`config.mk`:
```
export PLATFORM = ihp-sg13g2
export DESIGN_NAME = axil_arbiter_rr_rd
export DESIGN_NICKNAME = d
export VERILOG_FILES = /design/src/rtl/axil_arbiter_rr_rd.sv
export SDC_FILE = /design/constraint.sdc
export NUM_CORES = 1
export LEC_CHECK = 0
export ABC_AREA = 1
export BUFFER_PORTS_ARGS = -buffer_cell sg13g2_buf_2
export CELL_PAD_IN_SITES_DETAIL_PLACEMENT = 1
export CELL_PAD_IN_SITES_GLOBAL_PLACEMENT = 1
export CORE_AREA = 20 20 83 86
export DETAILED_ROUTE_END_ITERATION = 8
export DIE_AREA = 0 0 103 106
export GPL_ROUTABILITY_DRIVEN = 0
export PLACE_DENSITY_LB_ADDON = 0.1
export SYNTH_ARGS = -nofsm -noshare
export SYNTH_HDL_FRONTEND = slang
export SYNTH_SLANG_ARGS = --single-unit
```
`constraint.sdc`:
```
create_clock -name aclk -period 1 [get_ports aclk]
set_clock_uncertainty 0.1 [all_clocks]
set_input_delay 0.3 -clock aclk [delete_from_list [all_inputs] [get_ports aclk]]
set_output_delay 0.3 -clock aclk [all_outputs]
set_load 0.02 [all_outputs]
```
`src/rtl/axil_arbiter_rr_rd.sv`:
```
// Round-robin arbiter for the AXI-Lite read path.
// Shares one slave read channel (AR/R) between NUMBER_MASTER masters. A grant
// is held from arbitration until the granted master's R handshake completes.
// The most recently served master has the lowest priority in the next search.
//
// State table:
//   IDLE | no grant; waits for any request
//   ARB  | searches requests for the next master after last_grant
//   BUSY | grant held until s_axil_rvalid && m_axil_rready[grant_rd]
//
// Ports:
//   aclk           clock, rising edge
//   aresetn        synchronous active-low reset
//   request_rd     per-master pending read (arvalid)
//   grant_rd       index of granted master, 0 when no grant
//   grant_valid    grant_rd selects the current owner
//   s_axil_rvalid  rvalid from the shared slave
//   m_axil_rready  rready from each master
module axil_arbiter_rr_rd #(
  parameter int NUMBER_MASTER = 2,
  parameter int GW            = $clog2(NUMBER_MASTER)
) (
  input  logic                     aclk,
  input  logic                     aresetn,
  input  logic [NUMBER_MASTER-1:0] request_rd,
  output logic [GW-1:0]            grant_rd,
  output logic                     grant_valid,
  input  logic                     s_axil_rvalid,
  input  logic [NUMBER_MASTER-1:0] m_axil_rready
);

  typedef enum logic [1:0] {
    IDLE = 2'd0,
    ARB  = 2'd1,
    BUSY = 2'd2
  } state_t;

  localparam logic [GW-1:0] LAST_RST = GW'(NUMBER_MASTER - 1);

  state_t        state;
  state_t        state_nxt;
  logic [GW-1:0] last_grant;
  logic [GW-1:0] last_grant_nxt;
  logic [GW-1:0] grant_nxt;
  logic          valid_nxt;

  logic          found_hi;
  logic          found_lo;
  logic [GW-1:0] pick_hi;
  logic [GW-1:0] pick_lo;
  logic [GW-1:0] pick;
  logic          found;
  logic          done;

  // Round-robin search without a modulo: the first requester above
  // last_grant wins; failing that, the first requester at or below it.
  // Only indices < NUMBER_MASTER are ever visited, so non-power-of-2
  // counts never produce an out-of-range grant.
  always_comb begin
    found_hi = 1'b0;
    found_lo = 1'b0;
    pick_hi  = '0;
    pick_lo  = '0;
    for (int j = 0; j < NUMBER_MASTER; j++) begin
      if (request_rd[j]) begin
        if (j > int'(last_grant)) begin
          if (!found_hi) begin
            found_hi = 1'b1;
            pick_hi  = GW'(j);
          end
        end else if (!found_lo) begin
          found_lo = 1'b1;
          pick_lo  = GW'(j);
        end
      end
    end
    found = found_hi | found_lo;
    pick  = found_hi ? pick_hi : pick_lo;
  end

  // Only the owner's rready can complete the transfer.
  assign done = s_axil_rvalid && m_axil_rready[grant_rd];

  always_comb begin
    state_nxt      = state;
    grant_nxt      = grant_rd;
    valid_nxt      = grant_valid;
    last_grant_nxt = last_grant;
    unique case (state)
      IDLE: begin
        if (|request_rd) state_nxt = ARB;
      end
      ARB: begin
        if (found) begin
          grant_nxt = pick;
          valid_nxt = 1'b1;
          state_nxt = BUSY;
        end else begin
          state_nxt = IDLE;
        end
      end
      BUSY: begin
        if (done) begin
          last_grant_nxt = grant_rd;
          grant_nxt      = '0;
          valid_nxt      = 1'b0;
          state_nxt      = IDLE;
        end
      end
      default: begin
        grant_nxt = '0;
        valid_nxt = 1'b0;
        state_nxt = IDLE;
      end
    endcase
  end

  always_ff @(posedge aclk) begin
    if (!aresetn) begin
      state       <= IDLE;
      grant_rd    <= '0;
      grant_valid <= 1'b0;
      last_grant  <= LAST_RST;
    end else begin
      state       <= state_nxt;
      grant_rd    <= grant_nxt;
      grant_valid <= valid_nxt;
      last_grant  <= last_grant_nxt;
    end
  end

endmodule

```
==> flow_metrics.tcl, run 1 <==
set metrics [dict create \
    cp_cell_sequence "buf_2" \
    clk_latency_ns 0.15 \
    synth_seq_cells 5 \
    synthMuxAreaShare_pct 0 \
    cts_setup_buffers 0 \
    vias 251 \
    synth_xor_area_share_pct 0 \
    overflow 0 \
    drt_iter0_markers 5 \
    worst_pin_slew_ns 0.122 \
    drv_slew 0 \
    ant_nets 0 \
    cts_sinks 5 \
    place_ws_ns 0.0276 \
    tritoncts "done" \
    final_cell_count_no_fill 48 \
    startpoint_type "flip-flop" \
    dieArea_mm2 0.0109 \
    min_period_ns 0.926 \
    drive_above_1_share_pct 45.8 \
    critPathTopFamily "flip-flops" \
    ys_seq_area_share_pct 48.6 \
    drv_cap 0 \
    synth_top_area_share_pct 48.6 \
    nets 56 \
    htreeDepth 1 \
    p_switching_uw 97.3 \
    drv_fanout 0 \
    synth_comb_area_leader "simple AND/OR/NAND/NOR gates" \
    grt_use_total_pct 1.70 \
    yosys_warnings 1 \
    yosys.cell_count.top_type "dfrbpq_1" \
    ys.flop_type "dfrbpq_1" \
    netSwitchingFraction_pct 21.0 \
    yosysTopAreaCell "dfrbpq_1" \
    wl_per_cell_um 22.2 \
    core_mm2 0.00377 \
    setup_viol 0 \
    cts_resized 0 \
    fin_total_pwr_uw 464 \
    powerDensity_mw_per_mm2 727 \
    p_comb_share_pct 11.7 \
    period_share_pct 92.6 \
    io_buffers 8 \
    ios 9 \
    placed_cells 44 \
    worst_hold_path_type "reg -> reg" \
    syn_inst 32 \
    ys_types 15 \
    start_util_pct 13.4 \
    synthSimpleGateAreaFrac_pct 30.6 \
    wirelength_um 1070 \
    area_growth_pct 26.6 \
    grt_pass1_wl_um 1800 \
    setup_slack_ns 0.0745 \
    route.detailed.drc 0 \
    antenna_cells 0 \
    clockPowerShare_pct 26.3 \
    die_w_um 103 \
    avgSynthCellArea_um2 15.8 \
    cpPeakStageDelay_ns 0.24 \
    die_h_um 106 \
    crit_buf_inv 1 \
    yosys-top-cells-area "dfrbpq_1 (49%), nand2_2 (8.6%), a21oi_2 (5.8%)" \
    cp_data_arrival_time_ns 0.53 \
    fin_tns_setup_ns 0 \
    firstDrtPassIters 4 \
    p_leak_uw 0.191 \
    synth_common_cells "dfrbpq_1 (5), nand2_2 (4)" \
    worst-setup-path-type "reg -> out" \
    antenna_found_initial 0 \
    syn_area_um2 504 \
    required_ns 0.60 \
    rows 16 \
    via_per_inst 5.23 \
    grt_max_degree 6 \
    fmax_mhz 1080 \
    clock_path_buffers 2 \
    taps 0 \
    worst_setup_path_end_kind "output port" \
    first_global_vias 292 \
    cts_root_buf "buf_2" \
    path_max_fanout 5 \
    postCtsHoldBufs 0 \
    power_frac_seq_pct 62.1 \
    hold_violations 0 \
    max-vdd-ir-drop_mv 1.73 \
    crit_slowest_cell "dfrbpq_1" \
    synth-compound-area-share_pct 12.9 \
    slew_headroom_pct 95.1 \
    grt_setup_unrepaired "no" \
    numCtsBuffers 3 \
    path_clk_slew_ns 0.04 \
    p_int_uw 367 \
    run_status "completed" \
]
[registers in the layout (all words and copies together), names as in the netlist]
signal,flops
grant_rd,1
last_grant,1
state,2
grant_valid,1
[per-stage QoR]
step	instance area [µm²]	utilization (%)	hold WS (ns)
after floorplan	533	-	0.165
after global placement	606	16.1	0.190
after detailed placement	606	16.1	0.194
after CTS	639	16.9	0.205
after global routing	639	16.9	0.220
final	639	16.9	0.196
[cell families (layout without fill, tap and decap cells)]
kind of cell           count (synthesis)  after routing
buffers and inverters                  4             16
other                                  1              5
flip-flops                             5              5
AO/OA/AOI/OAI                          6              6
AND/OR/NAND/NOR                       16             16
[final timing paths]
kind / start / to / slack (ns) / cells past startpoint
setup / recovery: grant_rd$_SDFFE_PN0P_ / grant_rd / 0.07 / 1
hold / removal: state[0]$_SDFFE_PN0P_ / state[0]$_SDFFE_PN0P_ / 0.20 / 1
setup reg to reg: grant_rd$_SDFFE_PN0P_ / grant_valid$_SDFFE_PN0P_ / 0.15 / 7
hold reg to reg: state[0]$_SDFFE_PN0P_ / state[0]$_SDFFE_PN0P_ / 0.20 / 1
[layout by cell type, fill, tap and decap left out, types with 2 or more instances in the layout]
cell       n
a21oi_1    2
nand2_1    2
nor2_1     2
nand2b_1   2
dfrbpq_1   5
nor2_2     2
nand3_1    2
o21ai_1    2
inv_1      3
inv_4      2
buf_2     11
a21oi_2    2
nand2_2    4
tiehi      5
[power by group through the flow]
| stage | clock network (µW) | registers [µW] | logic, µW |
|---|---|---|---|
| 6_report | 122 | 288 | 54.1 |
| 5_1_grt | 135 | 289 | 62.8 |
| 4_1_cts | 124 | 288 | 55.5 |
| 3_5_place_dp | 0 | 292 | 55.1 |
| 3_3_place_gp | 0 | 291 | 54.7 |
| 2_1_floorplan | 0 | 293 | 32.8 |
[layer usage]
layer   vias to the layer above  routed length (µm)  track usage, %
Metal5                        -                   0               0
Metal4                        0                   5               0
Metal3                        2                 523            2.86
Metal2                      116                 537            4.09
Metal1                      133                   -               -
[cell type report]
| type | instances | area, µm² |
|---|---|---|
| Multi-Input combinational cell | 22 | 220 |
| Clock buffer | 3 | 27.2 |
| Inverter | 4 | 32.7 |
| Clock inverter | 1 | 5.44 |
| Sequential cell | 5 | 245 |
| Timing Repair Buffer | 8 | 72.6 |
| Fill cell | 302 | 3140 |
| Tie cell | 5 | 36.3 |
No activity file was read; power rests on OpenSTA's default activity.
==> run 2: changes to the inputs <==
Settings changed: CTS_BUF_LIST from default to sg13g2_buf_4.
Clock period 1 ns to 0.9 ns, I/O delays scaled along.
==> flow_metrics.tcl, run 2 (synthesis gave the netlist of run 1 again) <==
set metrics [dict create \
    cp_cell_sequence "buf_2" \
    largest_reg_flops 2 \
    placed_cells 49 \
    cts_resized 0 \
    cts_root_buf "buf_4" \
    tritoncts "done" \
    drv_fanout 0 \
    slew_headroom_pct 94.9 \
    clk_latency_ns 0.16 \
    taps 0 \
    period_share_pct 93.7 \
    multi_input_area_um2 220 \
    hold_violations 0 \
    firstDrtPassIters 2 \
    clock_path_buffers 2 \
    nets 61 \
    cp_data_arrival_time_ns 0.47 \
    fmax_mhz 1190 \
    required_ns 0.53 \
    numCtsBuffers 3 \
    htreeDepth 1 \
    worst_pin_slew_ns 0.128 \
    path_clk_slew_ns 0.03 \
    start_util_pct 13.4 \
    wl_per_cell_um 21.1 \
    ant_nets 0 \
    worst-setup-path-type "reg -> out" \
    grt_use_total_pct 1.78 \
    setup_viol 0 \
    die_w_um 103 \
    grt_setup_unrepaired "no" \
    vias 248 \
    drv_cap 0 \
    critPathTopFamily "flip-flops" \
    final_common_cell "buf_2" \
    route.detailed.drc 0 \
    cts_sinks 5 \
    powerDensity_mw_per_mm2 829 \
    run_status "completed" \
    ios 9 \
    worst_setup_path_end_kind "output port" \
    largest_register "state" \
    worst_hold_path_type "in -> reg" \
    dieArea_mm2 0.0109 \
    rows 16 \
    drt_iter0_markers 9 \
    postCtsHoldBufs 0 \
    startpoint_type "flip-flop" \
    dp_hpwl_um 929 \
    regArea_um2 247 \
    first_global_vias 299 \
    fill_cells 294 \
    drv_slew 0 \
    overflow 0 \
    area_growth_pct 37.4 \
    crit_slowest_cell "dfrbpq_2" \
    via_per_inst 4.68 \
    cts_setup_buffers 0 \
    io_buffers 8 \
    die_h_um 106 \
    drive_above_1_share_pct 43.4 \
    core_mm2 0.00377 \
    antenna_cells 0 \
    max-vdd-ir-drop_mv 4.25 \
    path_max_fanout 4 \
    hold_slack_ns 0.179 \
    grt_pass1_wl_um 1890 \
    cpPeakStageDelay_ns 0.21 \
    antenna_found_initial 0 \
    wirelength_um 1120 \
    grt_max_degree 6 \
    p_leak_uw 0.191 \
    final_cell_count_no_fill 53 \
    layout_common_cells "buf_2 (8), tiehi (5), buf_1 (5)" \
    min_period_ns 0.843 \
    crit_buf_inv 1 \
]
[run 2: cell count changes in the layout (fill, tap and decap cells not counted)]
cell      previous run  this run
buf_4                0         3
buf_2               11         8
dfrbpq_1             5         4
dfrbpq_2             0         1
buf_1                0         5
[run 2: report_power, final]
group / total [µW] / switching (µW) / internal [µW]
Clock: 188 / 63.2 / 125
Combinational: 65.1 / 35.4 / 29.6
Sequential: 322 / 8.22 / 313
Total: 575 / 107 / 468
[run 2: layout make-up]
class / count / share of cell area (%)
Clock buffer: 3 / 6.28
Clock inverter: 1 / 0.785
Inverter: 4 / 4.71
Multi-Input combinational cell: 22 / 31.7
Sequential cell: 5 / 35.6
Tie cell: 5 / 5.24
Timing Repair Buffer: 13 / 15.7
[run 2: metrics by stage]
step / setup TNS, ns / util, % / setup slack, ns / instance area [µm²] / power (µW)
6_report: 0 / 18.4 / 0.0567 / 693 / 575
4_1_cts: 0 / 18.3 / 0.00791 / 691 / 580
2_1_floorplan: 0 / - / 0.0665 / 533 / 362
3_3_place_gp: -0.0542 / 17.0 / -0.0306 / 642 / 388
3_5_place_dp: -0.0611 / 17.0 / -0.0286 / 642 / 389
5_1_grt: 0 / 18.4 / 0.0290 / 693 / 601
[run 2: path summary, 6_finish.rpt]
path | start | to | slack, ns | depth (start not counted)
worst max register to register | state[1]$_SDFFE_PN0P_ | last_grant$_SDFFE_PN1P_ | 0.10 | 5
worst min-delay path | aresetn | grant_rd$_SDFFE_PN0P_ | 0.18 | 3
worst min register to register | state[0]$_SDFFE_PN0P_ | state[0]$_SDFFE_PN0P_ | 0.19 | 1
worst max-delay path | grant_rd$_SDFFE_PN0P_ | grant_rd | 0.06 | 1
[run 2: layer usage]
metal | vias to the layer above | track usage, % | wire length, µm
Metal1 | 143 | - | -
Metal3 | 2 | 2.90 | 498
Metal2 | 103 | 4.46 | 613
Metal5 | - | 0 | 0
Metal4 | 0 | 0 | 6
==> run 3: changes to the inputs <==
Settings changed: PLACE_DENSITY from default to 0.41, PLACE_DENSITY_LB_ADDON 0.1 to default, REMOVE_ABC_BUFFERS from default to 1.
==> flow_metrics.tcl, run 3 (synthesis gave the netlist of run 1 again) <==
set metrics [dict create \
    start_util_pct 13.4 \
    dp_hpwl_um 931 \
    cts_resized 0 \
    drv_cap 0 \
    required_ns 0.53 \
    cts_setup_buffers 0 \
    vias 254 \
    die_h_um 106 \
    p_leak_uw 0.191 \
    cp_data_arrival_time_ns 0.49 \
    p_int_uw 467 \
    path_max_fanout 4 \
    hold_violations 0 \
    run_status "completed" \
    min_period_ns 0.857 \
    numCtsBuffers 3 \
    via_per_inst 4.79 \
    powerDensity_mw_per_mm2 830 \
    worst-setup-path-type "reg -> out" \
    clk_latency_ns 0.16 \
    cts_root_buf "buf_4" \
    ant_nets 0 \
    antenna_found_initial 0 \
    cts_sinks 5 \
    hold_slack_ns 0.176 \
    tritoncts "done" \
    path_clk_slew_ns 0.03 \
    metal2_length_um 533 \
    crit_slowest_cell "dfrbpq_1" \
    area_growth_pct 37.1 \
    p_switching_uw 106 \
    taps 0 \
    fill_cells 290 \
    grt_pass1_wl_um 1830 \
    worst_hold_path_type "in -> reg" \
    grt_max_degree 6 \
    nets 61 \
    postCtsHoldBufs 0 \
    clock_path_buffers 2 \
    layout_common_cells "buf_2 (8), dfrbpq_1 (5), tiehi (5), buf_1 (5), nand2_2 (4)" \
    wl_metal3_um 556 \
    io_buffers 8 \
    rows 16 \
    routed-wl-metal4_um 0 \
    critPathTopFamily "flip-flops" \
    max-vdd-ir-drop_mv 4.88 \
    drt_iter0_markers 14 \
    ios 9 \
    drive_above_1_share_pct 41.5 \
    startpoint_type "flip-flop" \
    firstDrtPassIters 3 \
    setup_viol 0 \
    fin_total_pwr_uw 573 \
    drv_fanout 0 \
    core_mm2 0.00377 \
    netSwitchingFraction_pct 18.5 \
    clockPowerShare_pct 32.8 \
    power_frac_seq_pct 55.9 \
    cpPeakStageDelay_ns 0.21 \
    period_share_pct 95.2 \
    first_global_vias 305 \
    die_w_um 103 \
    worst_pin_slew_ns 0.114 \
    cp_cell_sequence "buf_2" \
    largest_register "state" \
    grt_setup_unrepaired "no" \
    final_common_cell "buf_2" \
    p_comb_share_pct 11.4 \
    fmax_mhz 1170 \
    drv_slew 0 \
    overflow 0 \
    worst_setup_path_end_kind "output port" \
    wirelength_um 1090 \
    crit_buf_inv 1 \
    route.detailed.drc 0 \
    grt_use_total_pct 1.76 \
    slew_headroom_pct 95.5 \
    antenna_cells 0 \
    wl_per_cell_um 20.5 \
    htreeDepth 1 \
    dieArea_mm2 0.0109 \
    largest_reg_flops 2 \
]
-- run 3: cell types whose count changed in the layout (fill, tap and decap cells not counted) --
cell and change:
dfrbpq_2 -1, dfrbpq_1 +1
-- run 3: per-layer routing --
layer   share of wire (%)  track usage [%]
Metal5                  0                0
Metal4                  0                0
Metal3                 51             3.36
Metal2                 49             3.72
-- run 3: metrics by stage --
step,utilization [%],setup WS (ns),cells,area (µm²),setup TNS [ns]
floorplan,-,0.0665,36,533,0
CTS,18.3,0.0334,53,691,0
detailed placement,17.0,-0.0240,49,642,-0.0536
global placement,17.0,-0.0178,49,642,-0.0307
global route,18.3,0.0115,53,691,0
finish,18.3,0.0431,53,691,0
-- run 3: layout make-up --
type                    count  area [µm²]  share of cell area (%)
flip-flops and latches      5         245                    35.4
multi-input cells          22         220                    31.8
repair buffers             13         109                    15.7
clock buffers               3        43.5                    6.30
tie cells                   5        36.3                    5.25
inverters                   4        32.7                    4.72
clock inverters             1        5.44                   0.787
-- run 3: power groups by stage --
stage | combinational (µW) | clock, µW | sequential (µW)
4_1_cts | 66.7 | 195 | 321
2_1_floorplan | 36.5 | 0 | 325
5_1_grt | 74.8 | 207 | 322
3_5_place_dp | 66.4 | 0 | 323
3_3_place_gp | 64.7 | 0 | 324
6_report | 65.1 | 188 | 320
-- run 3: final timing paths --
kind,start,endpoint,slack (ns),cells after the start
max reg2reg,state[1]$_SDFFE_PN0P_,last_grant$_SDFFE_PN1P_,0.09,5
max,grant_rd$_SDFFE_PN0P_,grant_rd,0.04,1
min reg2reg,state[0]$_SDFFE_PN0P_,state[0]$_SDFFE_PN0P_,0.19,1
min,aresetn,grant_valid$_SDFFE_PN0P_,0.18,3
